$ cat src/rtl/uart_mem_dumper_pkg.sv
// Shared definitions for the memory dump readback path.
package uart_mem_dumper_pkg;

    localparam int unsigned DEF_ISA_WIDTH = 32;
    localparam int unsigned DEF_ROM_DEPTH = 14;
    localparam int unsigned DEF_READ_LAT  = 1;
    localparam int unsigned BYTE_WIDTH    = 8;

    typedef enum logic [2:0] {
        DUMP_IDLE = 3'd0,
        DUMP_REQ  = 3'd1,
        DUMP_READ = 3'd2,
        DUMP_WAIT = 3'd3,
        DUMP_SEND = 3'd4,
        DUMP_DONE = 3'd5
    } dump_state_t;

    function automatic int unsigned bytes_per_word(input int unsigned isa_width);
        return isa_width / BYTE_WIDTH;
    endfunction

endpackage

$ cat src/rtl/uart_mem_dumper_if.sv
// Memory read port and UART TX byte port of the dumper.
interface uart_mem_dumper_if
    import uart_mem_dumper_pkg::*;
#(
    parameter int unsigned ISA_WIDTH = DEF_ISA_WIDTH,
    parameter int unsigned ROM_DEPTH = DEF_ROM_DEPTH
);

    logic                  mem_req;
    logic                  mem_grant;
    logic [ROM_DEPTH:0]    mem_addr;
    logic                  mem_read_en;
    logic [ISA_WIDTH-1:0]  mem_rdata;
    logic                  tx_valid;
    logic [BYTE_WIDTH-1:0] tx_data;
    logic                  tx_ready;

    modport master (
        output mem_req, mem_addr, mem_read_en, tx_valid, tx_data,
        input  mem_grant, mem_rdata, tx_ready
    );

    modport slave (
        input  mem_req, mem_addr, mem_read_en, tx_valid, tx_data,
        output mem_grant, mem_rdata, tx_ready
    );

endinterface

$ cat src/rtl/uart_mem_dumper_serializer.sv
// Splits one memory word into bytes, MSB first, behind a valid/ready stage.
module word_byte_serializer
    import uart_mem_dumper_pkg::*;
#(
    parameter int unsigned ISA_WIDTH = DEF_ISA_WIDTH
) (
    input  logic                  clk,
    input  logic                  rst,
    input  logic                  load,
    input  logic [ISA_WIDTH-1:0]  word,
    input  logic                  flush,
    input  logic                  tx_ready,
    output logic                  tx_valid,
    output logic [BYTE_WIDTH-1:0] tx_data,
    output logic                  last_byte,
    output logic                  fire
);

    localparam int unsigned BYTES_PER_WORD = bytes_per_word(ISA_WIDTH);
    localparam int unsigned IDX_W = (BYTES_PER_WORD > 1) ? $clog2(BYTES_PER_WORD) : 1;

    logic [ISA_WIDTH-1:0] shreg_q;
    logic [IDX_W-1:0]     idx_q;
    logic                 valid_q;

    assign tx_valid  = valid_q;
    assign tx_data   = shreg_q[ISA_WIDTH-1 -: BYTE_WIDTH];
    assign last_byte = (idx_q == IDX_W'(BYTES_PER_WORD - 1));
    assign fire      = valid_q & tx_ready;

    // Hold the current byte until accepted, then shift the next one up.
    always_ff @(posedge clk) begin
        if (rst) begin
            shreg_q <= '0;
            idx_q   <= '0;
            valid_q <= 1'b0;
        end else if (flush) begin
            valid_q <= 1'b0;
        end else if (load) begin
            shreg_q <= word;
            idx_q   <= '0;
            valid_q <= 1'b1;
        end else if (fire) begin
            if (last_byte) begin
                valid_q <= 1'b0;
            end else begin
                shreg_q <= shreg_q << BYTE_WIDTH;
                idx_q   <= idx_q + IDX_W'(1);
            end
        end
    end

endmodule

$ cat src/rtl/uart_mem_dumper.sv
// Reads a block of memory words and streams them as bytes to the UART TX.
module uart_mem_dumper
    import uart_mem_dumper_pkg::*;
#(
    parameter int unsigned ISA_WIDTH = DEF_ISA_WIDTH,
    parameter int unsigned ROM_DEPTH = DEF_ROM_DEPTH,
    parameter int unsigned READ_LAT  = DEF_READ_LAT
) (
    input  logic               clk,
    input  logic               rst,
    input  logic               start,
    input  logic [ROM_DEPTH:0] start_addr,
    input  logic [ROM_DEPTH:0] word_count,
    input  logic               abort,
    uart_mem_dumper_if.master  bus,
    output logic               busy,
    output logic               done,
    output logic [ROM_DEPTH:0] words_sent
);

    localparam int unsigned AW    = ROM_DEPTH + 1;
    localparam int unsigned LAT_W = 2;

    dump_state_t           state_q, state_d;
    logic [AW-1:0]         addr_q;
    logic [AW-1:0]         remain_q;
    logic [AW-1:0]         sent_q;
    logic [LAT_W-1:0]      lat_q;
    logic                  pend_q;

    logic                  req, rd_en;
    logic                  cmd_load, lat_inc, word_done, pend_set;
    logic                  ser_load, ser_flush, ser_fire, ser_last, ser_valid;
    logic [BYTE_WIDTH-1:0] ser_data;

    word_byte_serializer #(
        .ISA_WIDTH (ISA_WIDTH)
    ) u_ser (
        .clk       (clk),
        .rst       (rst),
        .load      (ser_load),
        .word      (bus.mem_rdata),
        .flush     (ser_flush),
        .tx_ready  (bus.tx_ready),
        .tx_valid  (ser_valid),
        .tx_data   (ser_data),
        .last_byte (ser_last),
        .fire      (ser_fire)
    );

    assign bus.mem_req     = req;
    assign bus.mem_read_en = rd_en;
    assign bus.mem_addr    = addr_q;
    assign bus.tx_valid    = ser_valid;
    assign bus.tx_data     = ser_data;
    assign busy            = (state_q != DUMP_IDLE);
    assign done            = (state_q == DUMP_DONE);
    assign words_sent      = sent_q;

    // Next-state and per-state strobes; abort wins over grant loss.
    always_comb begin
        state_d   = state_q;
        req       = 1'b0;
        rd_en     = 1'b0;
        cmd_load  = 1'b0;
        lat_inc   = 1'b0;
        ser_load  = 1'b0;
        ser_flush = 1'b0;
        word_done = 1'b0;
        pend_set  = 1'b0;
        case (state_q)
            DUMP_IDLE: begin
                if (start && !abort) begin
                    cmd_load = 1'b1;
                    state_d  = (word_count == '0) ? DUMP_DONE : DUMP_REQ;
                end
            end
            DUMP_REQ: begin
                req = 1'b1;
                if (abort)              state_d = DUMP_DONE;
                else if (bus.mem_grant) state_d = DUMP_READ;
            end
            DUMP_READ: begin
                req = 1'b1;
                if (abort) begin
                    state_d = DUMP_DONE;
                end else if (!bus.mem_grant) begin
                    state_d = DUMP_REQ;
                end else begin
                    rd_en   = 1'b1;
                    state_d = DUMP_WAIT;
                end
            end
            DUMP_WAIT: begin
                req = 1'b1;
                if (abort) begin
                    state_d = DUMP_DONE;
                end else if (!bus.mem_grant) begin
                    state_d = DUMP_REQ;
                end else if (lat_q == LAT_W'(READ_LAT - 1)) begin
                    ser_load = 1'b1;
                    state_d  = DUMP_SEND;
                end else begin
                    lat_inc = 1'b1;
                end
            end
            DUMP_SEND: begin
                // An abort seen mid-byte is remembered until that byte is taken.
                if (ser_fire) begin
                    word_done = ser_last;
                    if (abort || pend_q) begin
                        ser_flush = 1'b1;
                        state_d   = DUMP_DONE;
                    end else if (ser_last) begin
                        state_d = (remain_q == AW'(1)) ? DUMP_DONE : DUMP_REQ;
                    end
                end else if (abort) begin
                    pend_set = 1'b1;
                end
            end
            DUMP_DONE: begin
                state_d = DUMP_IDLE;
            end
            default: begin
                state_d = DUMP_IDLE;
            end
        endcase
    end

    // State, address/remaining/sent counters and read-latency counter.
    always_ff @(posedge clk) begin
        if (rst) begin
            state_q  <= DUMP_IDLE;
            addr_q   <= '0;
            remain_q <= '0;
            sent_q   <= '0;
            lat_q    <= '0;
            pend_q   <= 1'b0;
        end else begin
            state_q <= state_d;
            lat_q   <= lat_inc ? lat_q + LAT_W'(1) : '0;
            pend_q  <= pend_set | (pend_q & (state_d == DUMP_SEND));
            if (cmd_load) begin
                addr_q   <= start_addr;
                remain_q <= word_count;
                sent_q   <= '0;
            end else if (word_done) begin
                sent_q   <= sent_q + AW'(1);
                remain_q <= remain_q - AW'(1);
                // Only the low bits advance; the memory-select bit is fixed per dump.
                if (state_d == DUMP_REQ)
                    addr_q <= {addr_q[ROM_DEPTH], addr_q[ROM_DEPTH-1:0] + ROM_DEPTH'(1)};
            end
        end
    end

endmodule

$ cat src/flat_wrapper.sv
// flat-port wrapper written by rule: the top's interface ports become plain ports
module uart_mem_dumper_flat import uart_mem_dumper_pkg::*;
#(
    parameter int unsigned ISA_WIDTH = DEF_ISA_WIDTH,
    parameter int unsigned ROM_DEPTH = DEF_ROM_DEPTH,
    parameter int unsigned READ_LAT  = DEF_READ_LAT
)
  (clk, rst, start, start_addr, word_count, abort, busy, done, words_sent, bus_mem_req, bus_mem_addr, bus_mem_read_en, bus_tx_valid, bus_tx_data, bus_mem_grant, bus_mem_rdata, bus_tx_ready);
  uart_mem_dumper_if #(.ISA_WIDTH(ISA_WIDTH), .ROM_DEPTH(ROM_DEPTH)) bus_i ();
  input  logic clk;
  input  logic rst;
  input  logic start;
  input  logic [ROM_DEPTH:0] start_addr;
  input  logic [ROM_DEPTH:0] word_count;
  input  logic abort;
  output logic busy;
  output logic done;
  output logic [ROM_DEPTH:0] words_sent;
  output wire logic [$bits(bus_i.mem_req)-1:0] bus_mem_req;
  output wire logic [$bits(bus_i.mem_addr)-1:0] bus_mem_addr;
  output wire logic [$bits(bus_i.mem_read_en)-1:0] bus_mem_read_en;
  output wire logic [$bits(bus_i.tx_valid)-1:0] bus_tx_valid;
  output wire logic [$bits(bus_i.tx_data)-1:0] bus_tx_data;
  input wire logic [$bits(bus_i.mem_grant)-1:0] bus_mem_grant;
  input wire logic [$bits(bus_i.mem_rdata)-1:0] bus_mem_rdata;
  input wire logic [$bits(bus_i.tx_ready)-1:0] bus_tx_ready;
  assign bus_mem_req = bus_i.mem_req;
  assign bus_mem_addr = bus_i.mem_addr;
  assign bus_mem_read_en = bus_i.mem_read_en;
  assign bus_tx_valid = bus_i.tx_valid;
  assign bus_tx_data = bus_i.tx_data;
  assign bus_i.mem_grant = bus_mem_grant;
  assign bus_i.mem_rdata = bus_mem_rdata;
  assign bus_i.tx_ready = bus_tx_ready;
  uart_mem_dumper #(.ISA_WIDTH(ISA_WIDTH), .ROM_DEPTH(ROM_DEPTH), .READ_LAT(READ_LAT)) u_core (.clk(clk), .rst(rst), .start(start), .start_addr(start_addr), .word_count(word_count), .abort(abort), .bus(bus_i), .busy(busy), .done(done), .words_sent(words_sent));
endmodule
$ cat config.mk
export PLATFORM = asap7
export DESIGN_NAME = uart_mem_dumper_flat
export DESIGN_NICKNAME = d
export VERILOG_FILES = /design/src/rtl/uart_mem_dumper_pkg.sv /design/src/rtl/uart_mem_dumper_if.sv /design/src/rtl/uart_mem_dumper_serializer.sv /design/src/rtl/uart_mem_dumper.sv /design/src/flat_wrapper.sv
export SDC_FILE = /design/constraint.sdc
export NUM_CORES = 1
export LEC_CHECK = 0
export CAP_MARGIN = 30
export CORE_ASPECT_RATIO = 0.7
export CORE_UTILIZATION = 55
export CORNER = BC
export CTS_CLUSTER_SIZE = 30
export DETAILED_ROUTE_END_ITERATION = 7
export DONT_BUFFER_PORTS = 1
export PLACE_DENSITY = 0.85
export SLEW_MARGIN = 20
export SYNTH_ARGS = -nofsm -noshare
export SYNTH_HDL_FRONTEND = slang
export SYNTH_SLANG_ARGS = --single-unit
$ cat constraint.sdc
# times in ps, capacitances in fF
create_clock -name clk -period 310 [get_ports clk]
set_input_delay 31 -clock clk [delete_from_list [all_inputs] [get_ports clk]]
set_output_delay 31 -clock clk [all_outputs]
set_load 2 [all_outputs]
==> results of run 1 <==
## area by class of cell
type                            instances  area [µm²]
Timing Repair Buffer                   64        4.90
Tap cell                               68        1.98
Clock buffer                           13        2.03
Clock inverter                          3       0.219
Sequential cell                        86        25.1
Fill cell                             607        47.4
Multi-Input combinational cell        343        37.2
Inverter                               61        2.67
## per-stage QoR
step,hold WS (ps),setup slack (ps),utilization [%]
5_1_grt,0.0225,47.2,61.0
4_1_cts,0.00702,56.3,60.6
3_5_place_dp,31.7,59.3,55.8
2_1_floorplan,35.4,74.5,-
3_3_place_gp,33.7,64.8,55.8
6_report,1.22,51.8,61.0
## placed cells by master, fill, tap and decap left out, types with 11 or more instances in the layout
master / count
AND2x2: 34
AND3x1: 32
AO21x1: 21
AO22x1: 11
AO32x1: 12
AOI211x1: 27
AOI21x1: 11
BUFx2: 56
DFFHQNx1: 86
INVx1: 61
NAND2x1: 37
OA211x2: 36
OA21x2: 22
OR3x1: 20
## synthesized netlist by cell type (all sizes together)
cell type / instances
AOI211: 27
AND4: 9
AOI22: 2
AND5: 6
AND3: 32
AND2: 34
AO21: 21
OA211: 36
OAI21: 8
AOI21: 11
NAND2: 38
OR5: 7
OR2: 9
AO32: 12
AO22: 11
OR4: 11
INV: 61
OR3: 23
AO221: 2
BUF: 42
XNOR2: 11
OA21: 22
NOR2: 10
DFFHQN: 86
OA33: 1
## kinds of logic after synthesis
family                 after synthesis  synth area share [%]
flip-flops                          86                  36.9
XOR/XNOR                            11                  2.61
AO/OA/AOI/OAI                      153                  27.6
buffers and inverters              103                  8.51
AND/OR/NAND/NOR                    179                  24.4
## worst max-delay path: cells and delay by family, from the launching register on
| family | cells | cell delay, ps |
|---|---|---|
| DFF | 1 | 58 |
| AOI/OAI and AO/OA | 2 | 54 |
| buffers and inverters | 1 | 29 |
| and+or+nand+nor | 3 | 101 |
## power by group
group	leakage [nW]	internal, mW	switching (mW)
clock	1.92	0.175	0.152
combinational	31.6	0.0548	0.0594
sequential	14.1	0.430	0.0116
## state kept, by name, summed over array words and instances, names as in the netlist
register / count
u_core.pend_q: 1
u_core.bus.mem_addr: 15
u_core.u_ser.tx_valid: 1
u_core.state_q: 3
u_core.u_ser.idx_q: 2
u_core.remain_q: 15
u_core.words_sent: 15
u_core.lat_q: 2
u_core.u_ser.shreg_q: 32
## metal layers
metal,vias up,global-route usage (%)
M3,393,17.6
M1,1954,-
M6,0,0
M4,71,5.06
M7,-,0
M5,0,3.18
M2,2675,23.5
## worst max-delay path by stage
| stage | start | end | slack (ps) | depth (start not counted) |
|---|---|---|---|---|
| 2_1_floorplan | u_core.bus.mem_addr[1] | u_core.bus.mem_addr[13] | 75 | 6 |
| 3_3_place_gp | u_core.state_q[2] | u_core.pend_q | 65 | 6 |
| 3_5_place_dp | u_core.state_q[2] | u_core.pend_q | 59 | 6 |
| 4_1_cts | u_core.state_q[2] | u_core.pend_q | 56 | 6 |
| 5_1_grt | u_core.state_q[2] | u_core.pend_q | 47 | 6 |
| 6_report | u_core.state_q[2] | u_core.pend_q | 52 | 6 |
==> results.md, run 1 <==
- Die Area: around 170 µm²
- Antenna viol nets, final: 0
- N_diodes: 0
- GR Overflow Total: 0
- Largest net degree at the start of global routing: between 50 and 60
- Avg Cell Area, Syn: ~0.13 µm²
- Status: finished, final reports clean
- Final period utilization: 83.3%
- Row count: 34
- Die width: roughly 15 µm
- Routed wire length: 1410 µm
- NumNets Final: between 600 and 700
- Cell area after layout: approximately 74 µm²
- Root Buffer: BUFx4
- PortBufs: 0
- Vias/cell: ~8.0
- Cts hold-fix bufs: slightly below 50
- Worst R2R Path Depth: 6
- TritonCTS buffer count: 9
- Worst R2R Start: u_core.state_q[2]
- Clk buf depth: 2
- DP Wirelength: 1020 µm
- DP Cell Count: about 570
- DR WL M3: just over 600 µm
- Clk Latency, worst-skew pair: approximately 50 ps
- CTS resizes: 0
- Worst-path clk slew: between 20 and 25 ps
- Static leakage: approximately 48 nW
- CTS tree: built
- DRT Pass-1 Iters: 4
- Routability cong.: between 0.5 and 0.6
- Max cap viols: 0
- WL/cell: 2.21 µm
- Routed vias: between 5000 and 6000
- Seq/Total Area, Yosys: 36.9%
- Initial Util: 56.0%
- Vias in the first global route: 4781
- Iteration-0 DRC Markers: about 180
- Tmin final: around 260 ps
- Register-to-register setup slack: between 50 and 60 ps
- Yosys reg bits: 86
- Crit path largest cell delay: roughly 62 ps
- First-pass GRT wire length: about 2200 µm
- Sum Neg Setup Slack: 0 ps
- Die Y: between 10 and 15 µm
- Layout cell share with drive strength beyond 1: a little over a third
- Unique cell type count in the Yosys netlist: 31
- Final setup violation count: 0
- RR Endpoint: u_core.pend_q
- Worst hold path startpoint: abort
- Setup repair bufs after CTS: 0
- RSZ-0062 raised after global routing: no
- Placed instance area: around 68 µm²
- Crit path max fanout: 14
- Hold endpoint: u_core.state_q[2]
- Slew HR: a little over half
- Setup Skew: between 4 and 5 ps
- Crit Path Class: reg2reg
- Synthesis-to-finish area growth: 8.83%
- Synthesized cell area: 68.0 µm²
- H-tree depth: 3
- Synth Instances: 532
- Final routed DRC violation total: 0
- Slowest CP cell: OR5x1
- Area share of the largest cell type after synthesis: around 37%
- P per Cell Area: between 10000 and 15000 nW/µm²
- Largest area contributor in the netlist: DFFHQNx1
- CTS sink count: 86
- Final hold vios: 0
- Tot Pwr: 0.883 mW
- Uppermost layer routed: M5
- Fmax: 3870 MHz
- Syn_nets: 600
- Maximum vdd ir drop: about 4100 µV
- Yosys Warn Count: 1
- Worst Hold Path Cells: 3
- Crit path cell chain: INVx1 > OR5x1 > OR3x1 > AO32x1 > OA33x2 > NOR2x1
- Top Ports: about 110
- Final Non-Filler Cells: between 600 and 700
- Routed wl M4: between 150 and 200 µm
- M2 Wirelength: between 500 and 600 µm
- Max Slew Vio Count: 0
- Total GRT Usage: about a tenth
- Tightest Hold Check Type: in2reg
- Core Box Area: 121 µm²
- Required @ worst endpoint: 344 ps
- Worst Tran Pin Value: 152 ps
- Startpoint class of the critical path: flip-flop
- Critical Path AT: 292 ps
- Area contributors post-synth: DFFHQNx1, AOI211x1, OA211x2, NAND2x1, AND2x2
- Crit end category: flip-flop
No activity file was read; power rests on OpenSTA's default activity.
==> run 2: changes to the inputs <==
clock period = 244 ps   (was 310 ps; I/O delays follow)
==> run 2 against run 1 <==
Net effect: global-route usage rose by 0.76 points; sequential power rose by 27%; worst setup slack got worse by 47 ps; maximum frequency rose by 8.0%; critical path type unchanged; largest cell class unchanged.
==> results.md, run 2 (synthesis gave the netlist of run 1 again) <==
- Status: finished, final reports clean (unchanged)
- Clk buf depth: 2 (unchanged)
- Crit path max fanout: 6 (was 14)
- Worst Tran Pin Value: 155 ps (was 152 ps)
- Cell area after layout: 77.2 µm² (was 74.1 µm²)
- Initial Util: 56.0% (unchanged)
- PortBufs: 0 (unchanged)
- Worst R2R Start: u_core.bus.mem_addr[2] (was u_core.state_q[2])
- Cell mode on critical path: OR4x2
- Routability cong.: 0.572 (was 0.558)
- Vias/cell: 7.79 (was 7.98)
- Tightest Hold Check Type: in2reg (unchanged)
- Largest net degree at the start of global routing: 36 (was 57)
- Worst-path clk slew: 20 ps (was 21 ps)
- H-tree depth: 3 (unchanged)
- WL/cell: 2.22 µm (was 2.21 µm)
- Vias in the first global route: 5027 (was 4781)
- Top Ports: 111 (unchanged)
- Layout cell share with drive strength beyond 1: 39.8% (was 35.1%)
- Die Area: 173 µm² (unchanged)
- Synthesis-to-finish area growth: 13.5% (was 8.83%)
- Die Y: 11.3 µm (unchanged)
- Slowest CP cell: DFFHQNx1 (was OR5x1)
- Startpoint class of the critical path: flip-flop (unchanged)
- Total GRT Usage: 10.7% (was 9.97%)
- Core Box Area: 121 µm² (unchanged)
- Max reg flops: 32 (unchanged)
- Max cap viols: 0 (unchanged)
- Die width: 15.3 µm (unchanged)
- Crit Path Class: reg2reg (unchanged)
- Crit path largest cell delay: 43 ps (was 62 ps)
- Static leakage: 50.8 nW (was 47.6 nW)
- Final period utilization: 98.0% (was 83.3%)
- Setup repair bufs after CTS: 0 (unchanged)
- Worst R2R Path Depth: 7 (was 6)
- Placed instance area: 69.0 µm² (was 67.7 µm²)
- Crit path max-delay family: simple AND/OR/NAND/NOR gates (unchanged)
- Routed wire length: 1510 µm (was 1410 µm)
- RR Endpoint: u_core.bus.mem_addr[12] (was u_core.pend_q)
- N_diodes: 0 (unchanged)
- Iteration-0 DRC Markers: 135 (was 184)
- P per Cell Area: 13800 nW/µm² (was 11900 nW/µm²)
- Final hold vios: 0 (unchanged)
- Crit end category: flip-flop (unchanged)
- NumNets Final: 677 (was 633)
- Layout fillers: 562 (was 607)
- DP Wirelength: 1040 µm (was 1020 µm)
- Critical Path AT: 283 ps (was 292 ps)
- CTS tree: built (unchanged)
- Required @ worst endpoint: 288 ps (was 344 ps)
- Final routed DRC violation total: 0 (unchanged)
- Slew HR: 51.6% (was 52.6%)
- CTS sink count: 86 (unchanged)
- RSZ-0062 raised after global routing: no (unchanged)
- Fmax: 4180 MHz (was 3870 MHz)
- Setup Skew: 3.34 ps (was 4.27 ps)
- Row count: 34 (unchanged)
- Commonest cells after routing, fill and taps aside: BUFx2, DFFHQNx1, INVx1, NAND2x1, OA211x2 (was DFFHQNx1, INVx1, BUFx2, NAND2x1, OA211x2)
- Register-to-register setup slack: 5 ps (was 52 ps)
- Buf/Inv on CP: 1 (unchanged)
- Top reg by flops: u_core.u_ser.shreg_q (unchanged)
- Tmin final: 239 ps (was 258 ps)
- Routed vias: 5307 (was 5093)
- Hold WS: 1.01 ps (was 1.22 ps)
- GR Overflow Total: 0 (unchanged)
- Final setup violation count: 0 (unchanged)
- First-pass GRT wire length: 2380 µm (was 2240 µm)
- Clk Latency, worst-skew pair: 48 ps (was 49 ps)
- Maximum vdd ir drop: 5730 µV (was 4130 µV)
- WP depth: 7 (was 6)
- Antenna viol nets, final: 0 (unchanged)
- Max Slew Vio Count: 0 (unchanged)
- Root Buffer: BUFx4 (unchanged)
- Crit path cell chain: OR4x2 > OR5x1 > OR4x2 > OR4x2 > AOI21x1 > OA211x2 > BUFx2 (was INVx1 > OR5x1 > OR3x1 > AO32x1 > OA33x2 > NOR2x1)
- TritonCTS buffer count: 9 (unchanged)
- Worst setup startpoint: u_core.bus.mem_addr[2] (was u_core.state_q[2])
- Commonest non-fill, non-tap cell in the layout: BUFx2 (was DFFHQNx1)
- Critical path capture point: u_core.bus.mem_addr[12] (was u_core.pend_q)
- Sum Neg Setup Slack: 0 ps (unchanged)
- DRT Pass-1 Iters: 3 (was 4)
[run 2: changes by cell type in the layout (fill, tap and decap cells not counted)]
cell	change
BUFx2	+31
BUFx3	+8
BUFx6f	+4
BUFx12	+2
BUFx24	-2
BUFx4f	-2
INVx5	+2
AND3x1	-1
AND3x2	+1
DFFHQNx1	-1
DFFHQNx2	+1
INVx3	-1
OAI21x1	+1
[run 2: where the power goes]
part	total, mW	internal (mW)	switching (mW)
Combinational	0.161	0.0801	0.0814
Sequential	0.559	0.546	0.0132
Clock	0.347	0.154	0.193
[run 2: area by class of cell]
class	instances	area [µm²]	share of cell area, %
clock inverter	4	0.350	0.453
clock buffer	11	1.39	1.79
timing repair buffer	107	8.44	10.9
multi-input combinational	344	37.3	48.3
inverter	61	2.67	3.45
tap	68	1.98	2.57
sequential	86	25.1	32.5
[run 2: timing repair]
item / 4_1_cts / 5_1_grt
hold endpoints to repair: 64 / 9
setup endpoints to repair: 0 / 14
gates resized for setup: 0 / 2
hold buffers: 78 / 9
[run 2: routing by layer]
metal	share of wire (%)	track usage (%)	vias up	wire length, µm
M1	-	-	2044	-
M2	37	25.2	2788	567
M3	45	19.5	402	674
M4	13	4.49	73	201
M5	4.7	3.60	0	71
M6	0	0	0	0
M7	0	0	-	0
[run 2: worst min path at each step]
stage | end | startpoint | cells after the start | slack, ps
floorplan | u_core.remain_q[4] | word_count[4] | 2 | 29
global placement | u_core.remain_q[1] | rst | 1 | 24
detailed placement | u_core.remain_q[4] | rst | 1 | 24
CTS | u_core.remain_q[10] | word_count[10] | 3 | 0.04
global route | u_core.bus.mem_addr[4] | start_addr[4] | 3 | 0.05
finish | u_core.remain_q[7] | word_count[7] | 4 | 1
[run 2: worst reg2reg max path, delay by kind of cell, from the launching register on]
family,cells,stage delay [ps]
and+or+nand+nor,4,149
DFF,1,43
buffers and inverters,1,13
AOI/OAI and AO/OA,2,29
[run 2: through the flow]
step                setup WS [ps]  std cells  utilization, %  power, mW
floorplan                    8.52        532               -      0.695
global placement             13.4        578            56.8      0.701
detailed placement           11.5        578            56.8      0.703
CTS                          5.21        671            62.9       1.06
global route                0.118        681            63.6       1.09
finish                       4.93        681            63.6       1.07
==> run 3: changes to the inputs <==
CELL_PAD_IN_SITES_DETAIL_PLACEMENT = 0   (was unset)
CELL_PAD_IN_SITES_GLOBAL_PLACEMENT = 1   (was unset)
CORE_UTILIZATION = 49   (was 55)
PLACE_DENSITY = 0.93   (was 0.85)
REMOVE_ABC_BUFFERS = 1   (was unset)
clock period = 270 ps   (was 244 ps; I/O delays follow)
==> run 3 against run 2 <==
Net effect: first-iteration DRC count rose by 10%; die area rose by 10%; hold slack improved by 1.8 ps; clock skew rose by 0.71 ps; count of clock-buffer cells in the layout rose by 1; sequential power fell by 9.5%; final cell count fell by 1.8%; largest power group unchanged.
==> results.md, run 3 (synthesis gave the netlist of run 1 again) <==
- Commonest non-fill, non-tap cell in the layout: DFFHQNx1 (was BUFx2)
- N_diodes: 0 (unchanged)
- DP Cell Count: 574 (was 578)
- Slowest CP cell: DFFHQNx1 (unchanged)
- Crit path largest cell delay: 56 ps (was 43 ps)
- Max Slew Vio Count: 0 (unchanged)
- DR WL M3: 681 µm (was 674 µm)
- H-tree depth: 3 (unchanged)
- Commonest cells after routing, fill and taps aside: DFFHQNx1, BUFx2, INVx1, NAND2x1, OA211x2 (was BUFx2, DFFHQNx1, INVx1, NAND2x1, OA211x2)
- NumNets Final: 660 (was 677)
- DRT Pass-1 Iters: 4 (was 3)
- Layout cell share with drive strength beyond 1: 37.9% (was 39.8%)
- Maximum vdd ir drop: 3980 µV (was 5730 µV)
- Final routed DRC violation total: 0 (unchanged)
- TritonCTS buffer count: 9 (unchanged)
- Core Box Area: 136 µm² (was 121 µm²)
- First-pass GRT wire length: 2330 µm (was 2380 µm)
- Synthesis-to-finish area growth: 12.2% (was 13.5%)
- Routability cong.: 0.538 (was 0.572)
- Top Ports: 111 (unchanged)
- Worst Tran Pin Value: 161 ps (was 155 ps)
- WL/cell: 2.22 µm (about the same)
- CTS tree: built (unchanged)
- Vias/cell: 7.87 (was 7.79)
- Routed wl M4: 162 µm (was 201 µm)
- Crit Path Class: reg2reg (unchanged)
- Tmin final: 263 ps (was 239 ps)
- Status: finished, final reports clean (unchanged)
- Routed vias: 5266 (was 5307)
- Clk buf depth: 2 (unchanged)
- Required @ worst endpoint: 317 ps (was 288 ps)
- Utilization after layout: 55.9% (was 63.6%)
- Iteration-0 DRC Markers: 149 (was 135)
- Final Non-Filler Cells: 669 (was 681)
- Slew HR: 49.6% (was 51.6%)
- Final setup violation count: 0 (unchanged)
- CTS sink count: 86 (unchanged)
- Top reg by flops: u_core.u_ser.shreg_q (unchanged)
- Vias in the first global route: 5006 (was 5027)
- Largest net degree at the start of global routing: 57 (was 36)
- Critical Path AT: 310 ps (was 283 ps)
- Crit path cell chain: AND3x1 > AO21x1 > OA21x2 > BUFx3 > AOI211x1 > BUFx2 (was OR4x2 > OR5x1 > OR4x2 > OR4x2 > AOI21x1 > OA211x2 > BUFx2)
- CTS resizes: 0 (unchanged)
- Setup repair bufs after CTS: 0 (unchanged)
- Worst-path clk slew: 22 ps (was 20 ps)
- Final period utilization: 97.3% (was 98.0%)
- RSZ-0062 raised after global routing: no (unchanged)
- Die Y: 11.9 µm (was 11.3 µm)
- Crit end category: flip-flop (unchanged)
- DP Wirelength: 1020 µm (was 1040 µm)
- Tightest Hold Check Type: in2reg (unchanged)
- Setup Skew: 4.05 ps (was 3.34 ps)
- Die Area: 191 µm² (was 173 µm²)
- Crit path max fanout: 19 (was 6)
- Total GRT Usage: 9.50% (was 10.7%)
- Root Buffer: BUFx4 (unchanged)
- Max cap viols: 0 (unchanged)
- Startpoint class of the critical path: flip-flop (unchanged)
- Static leakage: 49.4 nW (was 50.8 nW)
- Row count: 36 (was 34)
- Routed wire length: 1480 µm (was 1510 µm)
- P per Cell Area: 13700 nW/µm² (was 13800 nW/µm²)
- Clk Latency, worst-skew pair: 50 ps (was 48 ps)
- PortBufs: 0 (unchanged)
- Die width: 16.1 µm (was 15.3 µm)
- M2 Wirelength: 559 µm (was 567 µm)
- Initial Util: 49.9% (was 56.0%)
- Sum Neg Setup Slack: 0 ps (unchanged)
- Fmax: 3810 MHz (was 4180 MHz)
- GR Overflow Total: 0 (unchanged)
- Antenna viol nets, final: 0 (unchanged)
- Final hold vios: 0 (unchanged)
- Max reg flops: 32 (unchanged)
==> run 3: cell types whose count changed in the layout (fill, tap and decap cells not counted), sizes merged <==
cell,before,now
BUF,118,102
==> run 3: power by group <==
group	switching, mW	total [mW]	internal [mW]	leakage, nW
sequential	0.0124	0.506	0.493	14.1
combinational	0.0726	0.141	0.0688	33.1
clock	0.186	0.399	0.213	2.10
total	0.271	1.05	0.775	49.4
==> run 3: critical path, delay by kind of cell, from the launching register on <==
kind / cells / cell delay, ps
AND/OR/NAND/NOR: 1 / 51
flip-flops: 1 / 56
AO/OA/AOI/OAI: 3 / 98
buffers and inverters: 2 / 48
==> run 3: final timing paths <==
kind,startpoint,endpoint,slack [ps],cells after the start
max,u_core.state_q[0],u_core.u_ser.shreg_q[24],7,6
min,word_count[7],u_core.remain_q[7],3,4
max reg2reg,u_core.state_q[0],u_core.u_ser.shreg_q[24],7,6
min reg2reg,u_core.u_ser.shreg_q[12],u_core.u_ser.shreg_q[12],40,1
==> run 3: stage by stage <==
step | cell area (µm²) | worst slack, ps | hold slack, ps | power (mW)
finish | 76.3 | 7.27 | 2.85 | 1.05
global route | 76.3 | 1.53 | 0.302 | 1.07
CTS | 75.9 | 8.12 | 0.0194 | 1.05
detailed placement | 68.1 | 24.2 | 27.6 | 0.634
global placement | 68.1 | 25.2 | 26.9 | 0.633
floorplan | 64.9 | -35.7 | 21.7 | 0.617
==> run 3: cell type report <==
class	count	area (µm²)
clock buffers	12	2.03
clock inverters	4	0.365
fillers	676	60.1
inverters	61	2.67
multi-input cells	344	37.3
flip-flops and latches	86	25.1
well taps	72	2.10
repair buffers	90	6.79
==> run 3: repair_timing <==
item / in CTS / in global routing
setup endpoints to repair: 0 / 1
hold endpoints to repair: 63 / 4
hold buffers: 74 / 4
==> run 3: routing by layer <==
layer | global-route usage, % | up-vias | part of all wire, %
M3 | 18.4 | 359 | 46
M2 | 20.7 | 2804 | 38
M6 | 0 | 0 | 0.067
M7 | 0 | - | 0
M1 | - | 2011 | -
M5 | 3.49 | 2 | 5.4
M4 | 4.05 | 90 | 11
